### config.mk
export PLATFORM = ihp-sg13g2
export DESIGN_NAME = traffic_density_encoder
export DESIGN_NICKNAME = d
export VERILOG_FILES = /design/src/rtl/traffic_density_encoder.sv
export SDC_FILE = /design/constraint.sdc
export NUM_CORES = 1
export LEC_CHECK = 0
export BUFFER_PORTS_ARGS = -buffer_cell sg13g2_buf_2
export CELL_PAD_IN_SITES_DETAIL_PLACEMENT = 1
export CELL_PAD_IN_SITES_GLOBAL_PLACEMENT = 1
export CORE_MARGIN = 20
export CORE_UTILIZATION = 54
export CTS_BUF_LIST = sg13g2_buf_4
export CTS_CLUSTER_DIAMETER = 50
export CTS_CLUSTER_SIZE = 4
export DETAILED_ROUTE_END_ITERATION = 10
export PLACE_DENSITY_LB_ADDON = 0.1
export SYNTH_ARGS = -nofsm -noshare
export SYNTH_HDL_FRONTEND = slang
export SYNTH_SLANG_ARGS = --single-unit
### constraint.sdc
create_clock -name clk -period 1.98 [get_ports clk]
set_clock_uncertainty 0.05 [all_clocks]
set_input_delay 0.297 -clock clk [delete_from_list [all_inputs] [get_ports clk]]
set_output_delay 0.297 -clock clk [all_outputs]
set_load 0.02 [all_outputs]
### src/rtl/traffic_density_encoder.sv
// traffic_density_encoder
// Per-approach vehicle-density encoder. The raw loop detector is synchronised
// and debounced, and rising edges of the filtered state are counted as vehicle
// arrivals over a fixed window. At each window boundary the count is published
// together with a 2-bit traffic level. A loop that stays occupied too long
// raises stuck_fault and forces the level to the fail-safe maximum.
// Optional feature: define TRAFFIC_DENSITY_HYST_EN to enable level hysteresis
// (a decrease needs two consecutive lower windows).
module traffic_density_encoder #(
    parameter int WINDOW    = 1000,
    parameter int DEBOUNCE  = 4,
    parameter int TH_LOW    = 1,
    parameter int TH_MED    = 5,
    parameter int TH_HIGH   = 10,
    parameter int CNT_W     = 8,
    parameter int STUCK_MAX = 5000
) (
    input  logic             clk,
    input  logic             reset,
    input  logic             loop_in,
    output logic [1:0]       level,
    output logic             level_valid,
    output logic [CNT_W-1:0] count_last,
    output logic             stuck_fault
);

    localparam int WIN_W = (WINDOW > 2) ? $clog2(WINDOW) : 1;
    localparam int DB_W  = $clog2(DEBOUNCE + 1);
    localparam int ST_W  = $clog2(STUCK_MAX + 1);

    localparam logic [WIN_W-1:0] WIN_LAST = WIN_W'(WINDOW - 1);
    localparam logic [DB_W-1:0]  DB_LAST  = DB_W'(DEBOUNCE - 1);
    localparam logic [ST_W-1:0]  ST_LIMIT = ST_W'(STUCK_MAX);
    localparam logic [CNT_W-1:0] CNT_SAT  = '1;

    // Map a window count onto the 2-bit traffic level.
    function automatic logic [1:0] classify(input logic [CNT_W-1:0] c);
        logic [31:0] cw;
        cw = 32'(c);
        if (cw < 32'(TH_LOW))
            return 2'b00;
        else if (cw < 32'(TH_MED))
            return 2'b01;
        else if (cw < 32'(TH_HIGH))
            return 2'b10;
        else
            return 2'b11;
    endfunction

    logic             sync1_q, sync2_q;
    logic             filt_q, filt_d;
    logic [DB_W-1:0]  db_q, db_d;
    logic [ST_W-1:0]  st_q, st_d;
    logic             fault_q, fault_d;
    logic [WIN_W-1:0] win_q, win_d;
    logic [CNT_W-1:0] vcnt_q, vcnt_d;
    logic [CNT_W-1:0] cnt_last_q, cnt_last_d;
    logic [1:0]       level_q, level_d;
    logic [1:0]       level_out_q, level_out_d;
    logic             vld_q, vld_d;

    logic             evt;
    logic             terminal;
    logic [CNT_W-1:0] vcnt_inc;
    logic [1:0]       cls;

    // Debounce, event detection, window counting and stuck supervision.
    always_comb begin
        filt_d = filt_q;
        db_d   = '0;
        if (sync2_q != filt_q) begin
            if (db_q == DB_LAST) begin
                filt_d = sync2_q;
            end else begin
                db_d = db_q + DB_W'(1);
            end
        end

        // An arrival is the filtered state going high; ignored while stuck.
        evt      = filt_d & ~filt_q & ~fault_q;
        vcnt_inc = (evt && (vcnt_q != CNT_SAT)) ? vcnt_q + CNT_W'(1) : vcnt_q;

        terminal   = (win_q == WIN_LAST);
        win_d      = terminal ? '0 : win_q + WIN_W'(1);
        vcnt_d     = terminal ? '0 : vcnt_inc;
        cnt_last_d = terminal ? vcnt_inc : cnt_last_q;
        vld_d      = terminal;
        cls        = classify(vcnt_inc);

        if (filt_q)
            st_d = (st_q == ST_LIMIT) ? st_q : st_q + ST_W'(1);
        else
            st_d = '0;
        fault_d = filt_q & (fault_q | (st_q == ST_LIMIT));
    end

`ifdef TRAFFIC_DENSITY_HYST_EN
    logic       pend_q, pend_d;
    logic [1:0] pend_cls_q, pend_cls_d;

    // Level update with hysteresis: rises apply at once, a fall needs two lower windows.
    always_comb begin
        level_d    = level_q;
        pend_d     = pend_q;
        pend_cls_d = pend_cls_q;
        if (terminal) begin
            if (cls >= level_q) begin
                level_d = cls;
                pend_d  = 1'b0;
            end else if (pend_q) begin
                level_d = (cls > pend_cls_q) ? cls : pend_cls_q;
                pend_d  = 1'b0;
            end else begin
                pend_d     = 1'b1;
                pend_cls_d = cls;
            end
        end
    end

    // Hysteresis state: pending flag and the first lower classification.
    always_ff @(posedge clk or posedge reset) begin
        if (reset) begin
            pend_q     <= 1'b0;
            pend_cls_q <= 2'b00;
        end else begin
            pend_q     <= pend_d;
            pend_cls_q <= pend_cls_d;
        end
    end
`else
    // Level update without hysteresis: each window's classification applies directly.
    always_comb begin
        level_d = terminal ? cls : level_q;
    end
`endif

    // The visible level is forced to maximum while the loop is stuck.
    always_comb begin
        level_out_d = fault_d ? 2'b11 : level_d;
    end

    // State registers; every stage returns to idle on asynchronous reset.
    always_ff @(posedge clk or posedge reset) begin
        if (reset) begin
            sync1_q     <= 1'b0;
            sync2_q     <= 1'b0;
            filt_q      <= 1'b0;
            db_q        <= '0;
            st_q        <= '0;
            fault_q     <= 1'b0;
            win_q       <= '0;
            vcnt_q      <= '0;
            cnt_last_q  <= '0;
            level_q     <= 2'b00;
            level_out_q <= 2'b00;
            vld_q       <= 1'b0;
        end else begin
            sync1_q     <= loop_in;
            sync2_q     <= sync1_q;
            filt_q      <= filt_d;
            db_q        <= db_d;
            st_q        <= st_d;
            fault_q     <= fault_d;
            win_q       <= win_d;
            vcnt_q      <= vcnt_d;
            cnt_last_q  <= cnt_last_d;
            level_q     <= level_d;
            level_out_q <= level_out_d;
            vld_q       <= vld_d;
        end
    end

    assign level       = level_out_q;
    assign level_valid = vld_q;
    assign count_last  = cnt_last_q;
    assign stuck_fault = fault_q;

endmodule

# Yosys cells after proc, flatten, opt, wreduce, memory -nomap -nowiden
# Cells that the tools add are included.
# Widths: inputs -> output; s select.
# op_classes
n_reduce_logical	1
add_sub_neg	4
n_mux	14
magnitude_cmp	3
bitwise_logic	6
n_eq_ne	6
# op_table
cell	count
$mux 13	2
$mux 8	2
$add 13x1->13 const B	1
$eq 13x13->1 const B	1
$add 10x1->10 const B	1
$eq 10x10->1 const B	1
$mux 10	1
$add 8x1->8 const B	1
$lt 8x1->1 const B	1
$lt 8x3->1 const B	1
$lt 8x4->1 const B	1
$mux 2	4
$ne 8x8->1 const B	1
$mux 3	2
$add 3x1->3 const B	1
$and 1x1->1	3
$eq 3x2->1 const B	1
$mux 1	3
$ne 2x2->1 const B	1
$not 1->1	2
$logic_and 1x1->1	1
$ne 1x1->1	1
$or 1x1->1	1
# word_totals
wordCells	46
output_inout_bits	12
regBits	51
input_bits	3

# Longest topological paths before layout
# Gate-level depths: netlist of the first run.
# depth
ltp_word	13
depth_mapped	7
ltp_nobuf	7

# Worst setup path before layout of the first run
# No wires, ideal clock.
# synth_timing
kind	register -> register
start	register db_q[0]
end	register cnt_last_q[6] (netlist: count_last[6])
path_stages_with_launch	6
required_ps	1802
setup_ps	128
arrival_ps	1011
n_path_buf	0
period_less_slack_ps	1189
path_slack_ps	791
path_cell_list	dfrbpq_1 > nand3b_1 > nor3_2 > nand4_1 > xor2_1 > o21ai_1
# synth_via
elab_chain_len	7
# synth_lines
item	line	text
from (decl)	52	logic [DB_W-1:0] db_q, db_d;
from (signal assigned)	148	db_q <= '0;
from (signal assigned)	161	db_q <= db_d;
$eq 3x2->1	72	if (db_q == DB_LAST) begin
$mux 1	72	
$mux 1	71	if (sync2_q != filt_q) begin
$and 1x1->1 (2 in series)	80	evt = filt_d & ~filt_q & ~fault_q;
$logic_and 1x1->1	81	vcnt_inc = (evt && (vcnt_q != CNT_SAT)) ? vcnt_q + CNT_W'(1) : vcnt_q;
$mux 8	81	
to (signal assigned)	166	cnt_last_q <= cnt_last_d;
to (decl)	57	logic [CNT_W-1:0] cnt_last_q, cnt_last_d;
# No other way between the ends.
# A chain may end at the register's enable or synchronous reset.

# Worst setup path after layout of the first run
# layout_timing
start	register win_q[7]
end	register cnt_last_q[1] (netlist: count_last[1])
# layout_via
elab_chain_len	1
# layout_lines
item	line	text
from (decl)	55	logic [WIN_W-1:0] win_q, win_d;
from (signal assigned)	164	win_q <= win_d;
$eq 10x10->1	83	terminal = (win_q == WIN_LAST);
# No other way between the ends.

==> results of run 1 <==
==> cells in the mapped netlist <==
cell type	instances	area share
o21ai_1	16	0.035
inv_1	10	0.013
nand2_1	22	0.039
and4_1	3	0.011
mux2_1	2	0.0088
nand3b_1	3	0.0092
nand3_1	13	0.029
nand2_2	2	0.0053
buf_1	4	0.0070
nand2b_1	1	0.0022
and3_1	4	0.012
xnor2_1	12	0.042
or4_2	1	0.0040
a22oi_1	2	0.0052
nor3_2	1	0.0040
a21o_1	2	0.0061
a21oi_1	4	0.0088
nand4_1	5	0.013
or2_1	5	0.011
nor4_1	3	0.0079
nor3_1	2	0.0044
xor2_1	12	0.042
and2_1	4	0.0088
dfrbpq_1	51	0.60
nor2b_1	5	0.011
nor2_1	32	0.056
==> power breakdown <==
part / internal (W) / total (W) / switching (W)
clock network: 0.000175 / 0.000392 / 0.000217
logic: 0.0000777 / 0.000174 / 0.0000965
registers: 0.00148 / 0.00154 / 0.0000577
==> worst register-to-register path, stage delays in order (launching register included) <==
cell and delay, ns:
dfrbpq_1 0.22, nand3_1 0.12, nor2_1 0.18, nand2_2 0.12, inv_1 0.09, buf_1 0.15
buf_1 0.17, o21ai_1 0.10, o21ai_1 0.10
==> final cells by class <==
class,count,area (sq um)
fill,458,2734
sequential,51,2498
multi-input combinational,156,1551
timing repair buffer,28,228.6
clock buffer,9,130.6
inverter,10,54.43
clock inverter,5,27.22
==> registers in the layout (all words and copies together) (netlist names) <==
register	count
count_last	8
db_q	3
filt_q	1
level	2
level_q	2
level_valid	1
st_q	13
stuck_fault	1
sync1_q	1
sync2_q	1
vcnt_q	8
win_q	10
==> layer usage <==
| layer | vias to the layer above | share of wire |
|---|---|---|
| Metal3 | 18 | 0.39 |
| Metal5 | - | 0 |
| Metal4 | 0 | 0.011 |
| Metal1 | 858 | - |
| Metal2 | 760 | 0.60 |
==> logic make-up (layout without fill, tap and decap cells) <==
kind of cell / count (synthesis) / in the layout
buffers and inverters: 14 / 52
multiplexers: 2 / 2
XOR/XNOR: 24 / 24
AO/OA/AOI/OAI: 24 / 24
AND/OR/NAND/NOR: 106 / 106
flip-flops: 51 / 51
==> worst max path at each step <==
stage	depth (start not counted)	end	slack, ns	startpoint
2_1_floorplan	1	count_last[0]	0.53	reset
3_3_place_gp	6	count_last[2]	0.66	db_q[0]
3_5_place_dp	8	count_last[1]	0.56	win_q[7]
4_1_cts	8	count_last[1]	0.56	win_q[7]
5_1_grt	8	count_last[1]	0.44	win_q[4]
6_report	8	count_last[1]	0.57	win_q[7]
==> through the flow <==
step / utilization / instances
floorplan: - / 221
global placement: 0.5997 / 245
detailed placement: 0.5997 / 245
CTS: 0.6215 / 259
global route: 0.6215 / 259
finish: 0.6215 / 259
==> impl_metrics.csv, run 1 <==
group,metric,value,unit
logic_synthesis,synth-simple-area-share,0.2270,
clock_network,h-tree-depth,3,
clock_network,cts_hold_buf,0,
timing,hold_slack,0.09912,ns
clock_network,ctsResizeCount,0,
logic_synthesis,seq_area_frac_synth,0.6045,
floorplanning,dieHeight,127.5,microns
floorplanning,rows,22,
final_layout,nets,259,
critical_path,cp-start-kind,"flip-flop",
drt,wl_metal4,73,microns
timing,drv_slew,0,
critical_path,reg2regPathDepth,8,
clock_network,root_buffer,"buf_4",
critical_path,slowest_stage,"dfrbpq_1",
drt,drtIter0Drc,108,
drt,postRouteAntennaNets,0,
place,io_buffers,14,
final_layout,layout_common_cells,"dfrbpq_1, nor2_1, nand2_1, o21ai_1, inv_1",
critical_path,cp_num_buf_inv,3,
timing,drv_fanout,0,
clock_network,clk_pin_slew,0.05,ns
timing,layout_setup_ws,0.5660,ns
logic_synthesis,post_synth.cell_area_avg,18.70,sq um
global_routing,grt_pass1_wl,10690,microns
timing,finalHoldViolations,0,
drt,wl_metal3,2516,microns
global_routing,busiest_layer,"Metal2",
floorplanning,coreArea,0.007225,sq mm
critical_path,worst_ep_arrival_time,1.46,ns
hold_path,min_from,"loop_in",
floorplanning,io_pins,15,
logic_synthesis,muxShareOfSynthArea,0.008780,
timing,max-slew-margin-rel,0.8959,
global_routing,metal4_usage,0,
timing,fin_crit_sh,0.7141,
final_layout,antenna_cells,0,
clock_network,cts_tree,"done",
clock_network,cts_made_buffers,9,
drt,drt_wl_total,6526,microns
global_routing,grt_pass1_vias,1730,
timing,fmax,707.2,MHz
hold_path,worst_hold_path.endpoint,"sync1_q",
pwr,power_density,468.1,mW/mm^2
run,cap_violations,0,
global_routing,grt_max_degree,9,
final_layout,mostFrequentLayoutCell,"dfrbpq_1",
place,gp_congestion,0.4825,
global_routing,grt_util_all_layers,0.06017,
floorplanning,taps,0,
floorplanning,start_util,0.5721,
pwr,ir_worst_vdd,2.593,mV
critical_path,critical_path_class,"flip-flop to flip-flop",
global_routing,grt-ovfl-total,0,
critical_path,r2r_setup_slack,0.57,ns
drt,dr.pass1.iters,4,
clock_network,clk_latency,0.23,ns
place,placed_area,0.004333,sq mm
logic_synthesis,syn_inst,221,
timing,worst_pin_slew,0.2610,ns
clock_network,clockBufferDepth,2,
floorplanning,die_area,0.01625,sq mm
drt,vias,1636,
run_status,status,"completed",
logic_synthesis,yosysUniqueCellTypes,26,
logic_synthesis,synth_seq_cells,51,
critical_path,rr_endpoint,"count_last[1]",
logic_synthesis,syn_area,0.004133,sq mm
logic_synthesis,synth_compound_area_frac,0.05529,
place,dp_worst_setup_slack,0.5593,ns
timing,setup_viol,0,
pwr,power,0.002102,W
hold_path,hold_class,"input pin to flip-flop",
logic_synthesis,synth_fp_nets,224,
critical_path,critPathMaxStageDelay,0.22,ns
global_routing,use_metal3,0.08418,
clock_network,cts_sinks,51,
timing,rsz0062_at_grt,"false",
logic_synthesis,synthXorXnorAreaFrac,0.08429,
final_layout,syn_to_final_growth,8.648,%
floorplanning,dieWidth,127.5,microns
critical_path,worstPathCellList,"nand3_1, nor2_1, nand2_2, inv_1, buf_1, buf_1, o21ai_1, o21ai_1",
final_layout,drive_gt1_frac,0.1042,
timing,min_period,1.414,ns
logic_synthesis,synth_comb_area_leader,"simple AND/OR/NAND/NOR gates",
clock_network,postCtsSetupRepairBufs,0,
timing,fin_setup_tns,0,ns
drt,drc,0,
drt,routedWlPerCell,25.20,microns
drt,wl_metal2,3936,microns
pwr,p_leak,162.3,nW
logic_synthesis,ys_warn_count,1,
place,hpwl,5016,microns
hold_path,min_path_cells,1,
critical_path,end_kind,"flip-flop",
global_routing,antenna_found_initial,0,
critical_path,cpLargestDelayFamily,"simple AND/OR/NAND/NOR gates",
critical_path,crit_required,2.03,ns
global_routing,grt_use_metal2,0.1672,
drt,via_per_inst,6.317,
critical_path,cp_max_fo,6,
final_layout,design_area,0.004491,sq mm
critical_path,reg2reg_from,"win_q[7]",
No activity file was read; power rests on OpenSTA's default activity.
==> run 2, diff against run 1 <==
--- a/config.mk
+++ b/config.mk
@@ -5,11 +5,12 @@
 export SDC_FILE = /design/constraint.sdc
 export NUM_CORES = 1
 export LEC_CHECK = 0
+export ABC_AREA = 1
 export BUFFER_PORTS_ARGS = -buffer_cell sg13g2_buf_2
 export CELL_PAD_IN_SITES_DETAIL_PLACEMENT = 1
 export CELL_PAD_IN_SITES_GLOBAL_PLACEMENT = 1
 export CORE_MARGIN = 20
-export CORE_UTILIZATION = 54
+export CORE_UTILIZATION = 49
 export CTS_BUF_LIST = sg13g2_buf_4
 export CTS_CLUSTER_DIAMETER = 50
 export CTS_CLUSTER_SIZE = 4
==> constraint.sdc (replaced) <==
create_clock -name clk -period 1.4 [get_ports clk]
set_clock_uncertainty 0.05 [all_clocks]
set_input_delay 0.21 -clock clk [delete_from_list [all_inputs] [get_ports clk]]
set_output_delay 0.21 -clock clk [all_outputs]
set_load 0.02 [all_outputs]
==> run 2 against run 1 <==
  * Sequential cell count stayed put
  * Non-clock buffer count is 24 higher
  * Critical path depth grew 4
  * Clock power rose by 46%
  * Fmax increased by 3.4%
  * Synthesized area down 1.5%
  * Clock-buffer cell count is the same
  * Die area increased by 5.8%
  * Power rose by 45%
  * Cell count up 17%
  * Cell area up 3.8%
  * Critical endpoint is now level[0]
==> impl_metrics.csv, run 2 <==
group,metric,value,unit
clock_network,cts_tree,"done",
logic_synthesis,synth_compound_area_frac,0.03342,
final_layout,reg.largest.list,"st_q x13, win_q x10",
drt,drtIter0Drc,84,
final_layout,top_register,"st_q",
timing,fmax,731.0,MHz
pwr,switchingPower,0.0005775,W
hold_path,worst_hold_path.endpoint,"sync2_q",
timing,drv_slew,0,
place,dp_cells,274,
logic_synthesis,yosys.area.top_type,"dfrbpq_1",
drt,wl_metal2,3702,microns
logic_synthesis,syn_inst,242,
logic_synthesis,seq_area_frac_synth,0.6136,
floorplanning,die_area,0.01720,sq mm
place,hpwl,4935,microns
floorplanning,start_util,0.5162,
critical_path,critical_path_class,"flip-flop to flip-flop",
run_status,status,"completed",
final_layout,antenna_cells,0,
hold_path,min_path_cells,0,
final_layout,fin_cells,304,
clock_network,cts_made_buffers,9,
global_routing,grt-ovfl-total,0,
pwr,pwr-share-clk,0.187,
timing,min_period,1.368,ns
timing,drv_fanout,0,
pwr,seqPwrFrac,0.708,
critical_path,worst_ep_arrival_time,1.43,ns
timing,fin_setup_tns,0,ns
logic_synthesis,synth-simple-area-share,0.2821,
final_layout,nets,304,
final_layout,mostFrequentLayoutCell,"dfrbpq_1",
floorplanning,dieHeight,131.2,microns
clock_network,cts_sinks,51,
pwr,power_density,655.6,mW/mm^2
pwr,p_leak,191.2,nW
drt,dr.pass1.iters,4,
critical_path,cp-start-kind,"flip-flop",
logic_synthesis,synth_comb_area_leader,"simple AND/OR/NAND/NOR gates",
clock_network,root_buffer,"buf_4",
global_routing,busiest_layer,"Metal2",
final_layout,layout_common_cells,"dfrbpq_1, nor2_1, inv_1, buf_1, nand2_1",
clock_network,h-tree-depth,3,
place,io_buffers,14,
critical_path,reg2regPathDepth,12,
global_routing,grt_use_metal2,0.1337,
drt,drc,0,
timing,setup_viol,0,
logic_synthesis,muxShareOfSynthArea,0,
clock_network,clockBufferDepth,2,
drt,via_per_inst,5.628,
logic_synthesis,synth_fp_nets,245,
critical_path,end_kind,"flip-flop",
final_layout,syn_to_final_growth,14.48,%
timing,finalHoldViolations,0,
place,gp_congestion,0.4683,
final_layout,num-fill-cells,527,
logic_synthesis,ys.flop_type,"dfrbpq_1",
final_layout,largest_reg_flops,13,
timing,rsz0062_at_grt,"true",
logic_synthesis,ys_top_cells_by_count,"dfrbpq_1, nor2_1, inv_1",
drt,wl_metal4,99,microns
global_routing,grt_pass1_vias,1871,
logic_synthesis,yosysUniqueCellTypes,23,
logic_synthesis,synth_area_leaders,"dfrbpq_1, nor2_1, nand2_1",
timing,worst_pin_slew,0.2481,ns
critical_path,rr_endpoint,"level[0]",
timing,max-slew-margin-rel,0.9011,
pwr,p_comb_frac,0.105,
floorplanning,io_pins,15,
global_routing,antenna_found_initial,0,
logic_synthesis,synthXorXnorAreaFrac,0.01783,
drt,wl_metal3,2856,microns
global_routing,grt_pass1_wl,10710,microns
logic_synthesis,yosysTopAreaCellShare,0.6136,
floorplanning,taps,0,
critical_path,r2r_setup_slack,0.03,ns
drt,routedWlPerCell,21.90,microns
floorplanning,coreArea,0.007887,sq mm
timing,fin_crit_sh,0.9772,
hold_path,hold_class,"flip-flop to flip-flop",
final_layout,drive_gt1_frac,0.1908,
final_layout,post-route-util,0.5910,
global_routing,metal4_usage,0,
critical_path,cp_max_fo,7,
logic_synthesis,post_synth.cell_area_avg,16.82,sq um
critical_path,reg2reg_from,"db_q[2]",
floorplanning,rows,23,
logic_synthesis,syn_area,0.004072,sq mm
hold_path,min_from,"sync1_q",
logic_synthesis,synth_seq_cells,51,
run,cap_violations,0,
drt,drt_wl_total,6658,microns
drt,postRouteAntennaNets,0,
global_routing,grt_max_degree,9,
global_routing,grt_util_all_layers,0.05427,
clock_network,clk_pin_slew,0.05,ns
drt,vias,1711,
pwr,ir_worst_vdd,11.35,mV
pwr,p_int,0.002478,W
floorplanning,dieWidth,131.2,microns
logic_synthesis,yosysMostFrequentCell,"dfrbpq_1",
logic_synthesis,ys_warn_count,1,
clock_network,clk_latency,0.23,ns
global_routing,use_metal3,0.08882,
pwr,swShare,0.1890,
critical_path,crit_required,1.47,ns
run 2: cells by family after synthesis:
| family | count (synthesis) |
|---|---|
| simple gates | 134 |
| flops | 51 |
| xor+xnor | 5 |
| compound gates | 15 |
| buf+inv | 37 |
run 2: worst max-delay path: stages, from the launching register on:
cell      delay, ns
dfrbpq_2       0.20
inv_4          0.03
nand3_1        0.12
nor2_2         0.16
buf_1          0.11
nand4_1        0.13
buf_1          0.11
nand2_2        0.06
nand2_1        0.05
nand2_1        0.04
nand3_1        0.10
nand2_2        0.06
nand2_2        0.04
run 2: layout make-up:
cell class,count,area (sq um),share of cell area
Clock inverter,5,27.22,0.005839
Timing Repair Buffer,52,422.8,0.09070
Inverter,33,186.9,0.04009
Sequential cell,51,2504,0.5372
Clock buffer,9,130.6,0.02803
Multi-Input combinational cell,154,1390,0.2982
run 2: metrics by stage:
step,worst slack [ns],hold slack (ns),total power [W],cell area (sq um)
final,0.03196,0.1492,0.003056,4661
after floorplan,0.03978,0.1336,0.002373,4072
after global placement,0.09522,0.1341,0.002465,4336
after CTS,0.007732,0.01248,0.003048,4494
after global routing,-0.09193,0.1599,0.003179,4661
after detailed placement,0.01336,0.1382,0.002484,4336
run 2: worst max-delay path by stage:
| stage | start | cells after the start | to | slack, ns |
|---|---|---|---|---|
| 3_3_place_gp | db_q[0] | 9 | level[0] | 0.1 |
| 6_report | db_q[2] | 12 | level[0] | 0.03 |
| 5_1_grt | db_q[2] | 12 | level[0] | -0.09 |
| 3_5_place_dp | db_q[0] | 11 | level[0] | 0.01 |
| 4_1_cts | db_q[0] | 11 | level[0] | 0.008 |
| 2_1_floorplan | reset | 1 | count_last[0] | 0.04 |
run 2: repair_timing:
| action | in CTS | in global routing |
|---|---|---|
| gates resized for setup | 0 | 14 |
| setup buffers | 0 | 15 |
| hold buffers | 0 | 1 |
| setup endpoints to repair | 0 | 14 |
| endpoints found under the hold margin | 0 | 1 |
run 2: layer usage:
metal   vias up  part of all wire
Metal5        -                 0
Metal4        0             0.015
Metal3       11              0.43
Metal2      767              0.56
Metal1      933                 -
run 2: power groups by stage:
stage / clock [W] / sequential (W) / combinational (W)
2_1_floorplan: 0 / 0.00219 / 0.000188
3_3_place_gp: 0 / 0.00218 / 0.000283
3_5_place_dp: 0 / 0.00219 / 0.000297
4_1_cts: 0.000592 / 0.00216 / 0.000298
5_1_grt: 0.000640 / 0.00217 / 0.000368
6_report: 0.000572 / 0.00216 / 0.000320
==> run 3, diff against run 2 <==
--- a/config.mk
+++ b/config.mk
@@ -7,12 +7,12 @@
 export LEC_CHECK = 0
 export ABC_AREA = 1
 export BUFFER_PORTS_ARGS = -buffer_cell sg13g2_buf_2
-export CELL_PAD_IN_SITES_DETAIL_PLACEMENT = 1
+export CELL_PAD_IN_SITES_DETAIL_PLACEMENT = 0
 export CELL_PAD_IN_SITES_GLOBAL_PLACEMENT = 1
 export CORE_MARGIN = 20
 export CORE_UTILIZATION = 49
 export CTS_BUF_LIST = sg13g2_buf_4
-export CTS_CLUSTER_DIAMETER = 50
+export CTS_CLUSTER_DIAMETER = 150
 export CTS_CLUSTER_SIZE = 4
 export DETAILED_ROUTE_END_ITERATION = 10
 export PLACE_DENSITY_LB_ADDON = 0.1
==> run 3 against run 2 <==
  * Combinational power shrank 6.9%
  * Fmax grew 2.5%
  * Sequential cell count is the same
  * Clock power shrank 3%
  * Critical path type unchanged
==> impl_metrics.csv, run 3 (same netlist as run 2, synthesis figures left out) <==
group,metric,value,unit
run_status,status,"completed",
timing,fin_crit_sh,0.9531,
pwr,switchingPower,0.0005403,W
place,io_buffers,14,
hold_path,min_from,"sync1_q",
critical_path,cp_max_fo,8,
floorplanning,dieHeight,131.2,microns
floorplanning,start_util,0.5162,
clock_network,clk_latency,0.23,ns
critical_path,crit_required,1.47,ns
timing,setup_viol,0,
critical_path,reg2reg_from,"db_q[2]",
final_layout,post-route-util,0.5811,
place,gp_congestion,0.4683,
drt,drtIter0Drc,34,
drt,wl_metal4,14,microns
critical_path,path_depth,12,
clock_network,cts_tree,"done",
global_routing,grt_pass1_vias,1764,
critical_path,cp_num_buf_inv,2,
final_layout,num-fill-cells,446,
final_layout,top_register,"st_q",
pwr,p_leak,222.5,nW
final_layout,mostFrequentLayoutCell,"dfrbpq_1",
global_routing,grt_pass1_wl,9655,microns
timing,layout_setup_ws,0.06564,ns
critical_path,end_kind,"flip-flop",
global_routing,grt_max_degree,9,
drt,postRouteAntennaNets,0,
global_routing,grt-ovfl-total,0,
global_routing,antenna_found_initial,0,
pwr,power_density,656.3,mW/mm^2
timing,finalHoldViolations,0,
floorplanning,die_area,0.01720,sq mm
timing,min_period,1.334,ns
clock_network,clk_pin_slew,0.05,ns
floorplanning,dieWidth,131.2,microns
pwr,ir_worst_vdd,7.212,mV
final_layout,multiInputGateArea,0.001384,sq mm
clock_network,h-tree-depth,3,
pwr,p_int,0.002467,W
place,dp_worst_setup_slack,0.06660,ns
global_routing,grt_util_all_layers,0.04960,
pwr,p_comb_frac,0.099,
drt,via_per_inst,5.607,
hold_path,worst_hold_path.endpoint,"sync2_q",
critical_path,critPathMaxStageDelay,0.20,ns
floorplanning,taps,0,
timing,drv_fanout,0,
critical_path,critical_path_class,"flip-flop to flip-flop",
final_layout,nets,295,
critical_path,worstPathCellList,"inv_4, nand3_1, nor2_2, buf_1, nand2_1, xor2_1, nand2_1, nand2_1, nand2_1, nand3_1, nand2_2, nand2_2",
drt,drt_wl_total,5731,microns
clock_network,cts_sinks,51,
drt,wl_metal3,2689,microns
run,cap_violations,0,
final_layout,reg.largest.list,"st_q x13, win_q x10",
floorplanning,io_pins,15,
hold_path,min_path_cells,0,
critical_path,reg2regPathDepth,12,
final_layout,layout_common_cells,"dfrbpq_1, nor2_1, inv_1, nand2_1, buf_1",
critical_path,cp-start-kind,"flip-flop",
critical_path,rr_endpoint,"level[0]",
pwr,power,0.003008,W
critical_path,crit_top_cell,"nand2_1",
floorplanning,coreArea,0.007887,sq mm
critical_path,slowest_stage,"dfrbpq_2",
drt,wl_metal2,3026,microns
clock_network,cts_made_buffers,9,
timing,drv_slew,0,
final_layout,layout.area.seq,0.002500,sq mm
critical_path,worst_ep_arrival_time,1.40,ns
timing,rsz0062_at_grt,"true",
floorplanning,rows,23,
critical_path,r2r_setup_slack,0.07,ns
critical_path,cpLargestDelayFamily,"simple AND/OR/NAND/NOR gates",
timing,worst_pin_slew,0.2352,ns
place,hpwl,4336,microns
final_layout,syn_to_final_growth,12.57,%
pwr,seqPwrFrac,0.716,
clock_network,clockBufferDepth,2,
final_layout,fin_cells,295,
clock_network,root_buffer,"buf_4",
drt,vias,1654,
final_layout,antenna_cells,0,
timing,max-slew-margin-rel,0.9062,
pwr,swShare,0.1796,
final_layout,drive_gt1_frac,0.1763,
drt,routedWlPerCell,19.43,microns
drt,drc,0,
hold_path,hold_class,"flip-flop to flip-flop",
drt,dr.pass1.iters,4,
place,dp_cells,274,
pwr,pwr-share-clk,0.184,
final_layout,largest_reg_flops,13,
timing,fmax,749.4,MHz
## run 3: power by group through the flow
stage	clock network (W)	registers (W)	logic, W
after global routing	0.000631	0.00216	0.000345
after global placement	0	0.00218	0.000283
after floorplan	0	0.00219	0.000188
after CTS	0.000582	0.00215	0.000287
final	0.000555	0.00215	0.000298
after detailed placement	0	0.00218	0.000284
## run 3: final cells by class
cell class	count	area share
inverters	33	0.04078
clock buffers	9	0.02850
repair buffers	43	0.07720
flip-flops and latches	51	0.5455
multi-input cells	154	0.3021
clock inverters	5	0.005938
## run 3: worst max-delay path by stage
stage | slack [ns] | startpoint | to
global route | -0.05 | db_q[2] | level[0]
finish | 0.07 | db_q[2] | level[0]
floorplan | 0.04 | reset | count_last[0]
global placement | 0.1 | db_q[0] | level[0]
CTS | 0.06 | win_q[0] | win_q[9]
detailed placement | 0.07 | db_q[0] | level[0]
## run 3: timing repair
item | CTS | global route
gates resized for setup | 0 | 8
hold endpoints to repair | 0 | 1
hold buffers | 0 | 1
setup buffers | 0 | 6
endpoints found under the setup margin | 0 | 14
## run 3: metrics by stage
step	area (sq um)	TNS [ns]	hold slack [ns]
final	4583	0	0.1484
after floorplan	4072	0	0.1336
after detailed placement	4336	0	0.1368
after global placement	4336	0	0.1341
after CTS	4494	0	0.006604
after global routing	4583	-0.1022	0.1624
## run 3: metal layers
layer	GRT usage	share of wire	vias up
Metal1	-	-	917
Metal2	0.1188	0.53	733
Metal3	0.08372	0.47	4
Metal4	0	0.0024	0
Metal5	0	0	-
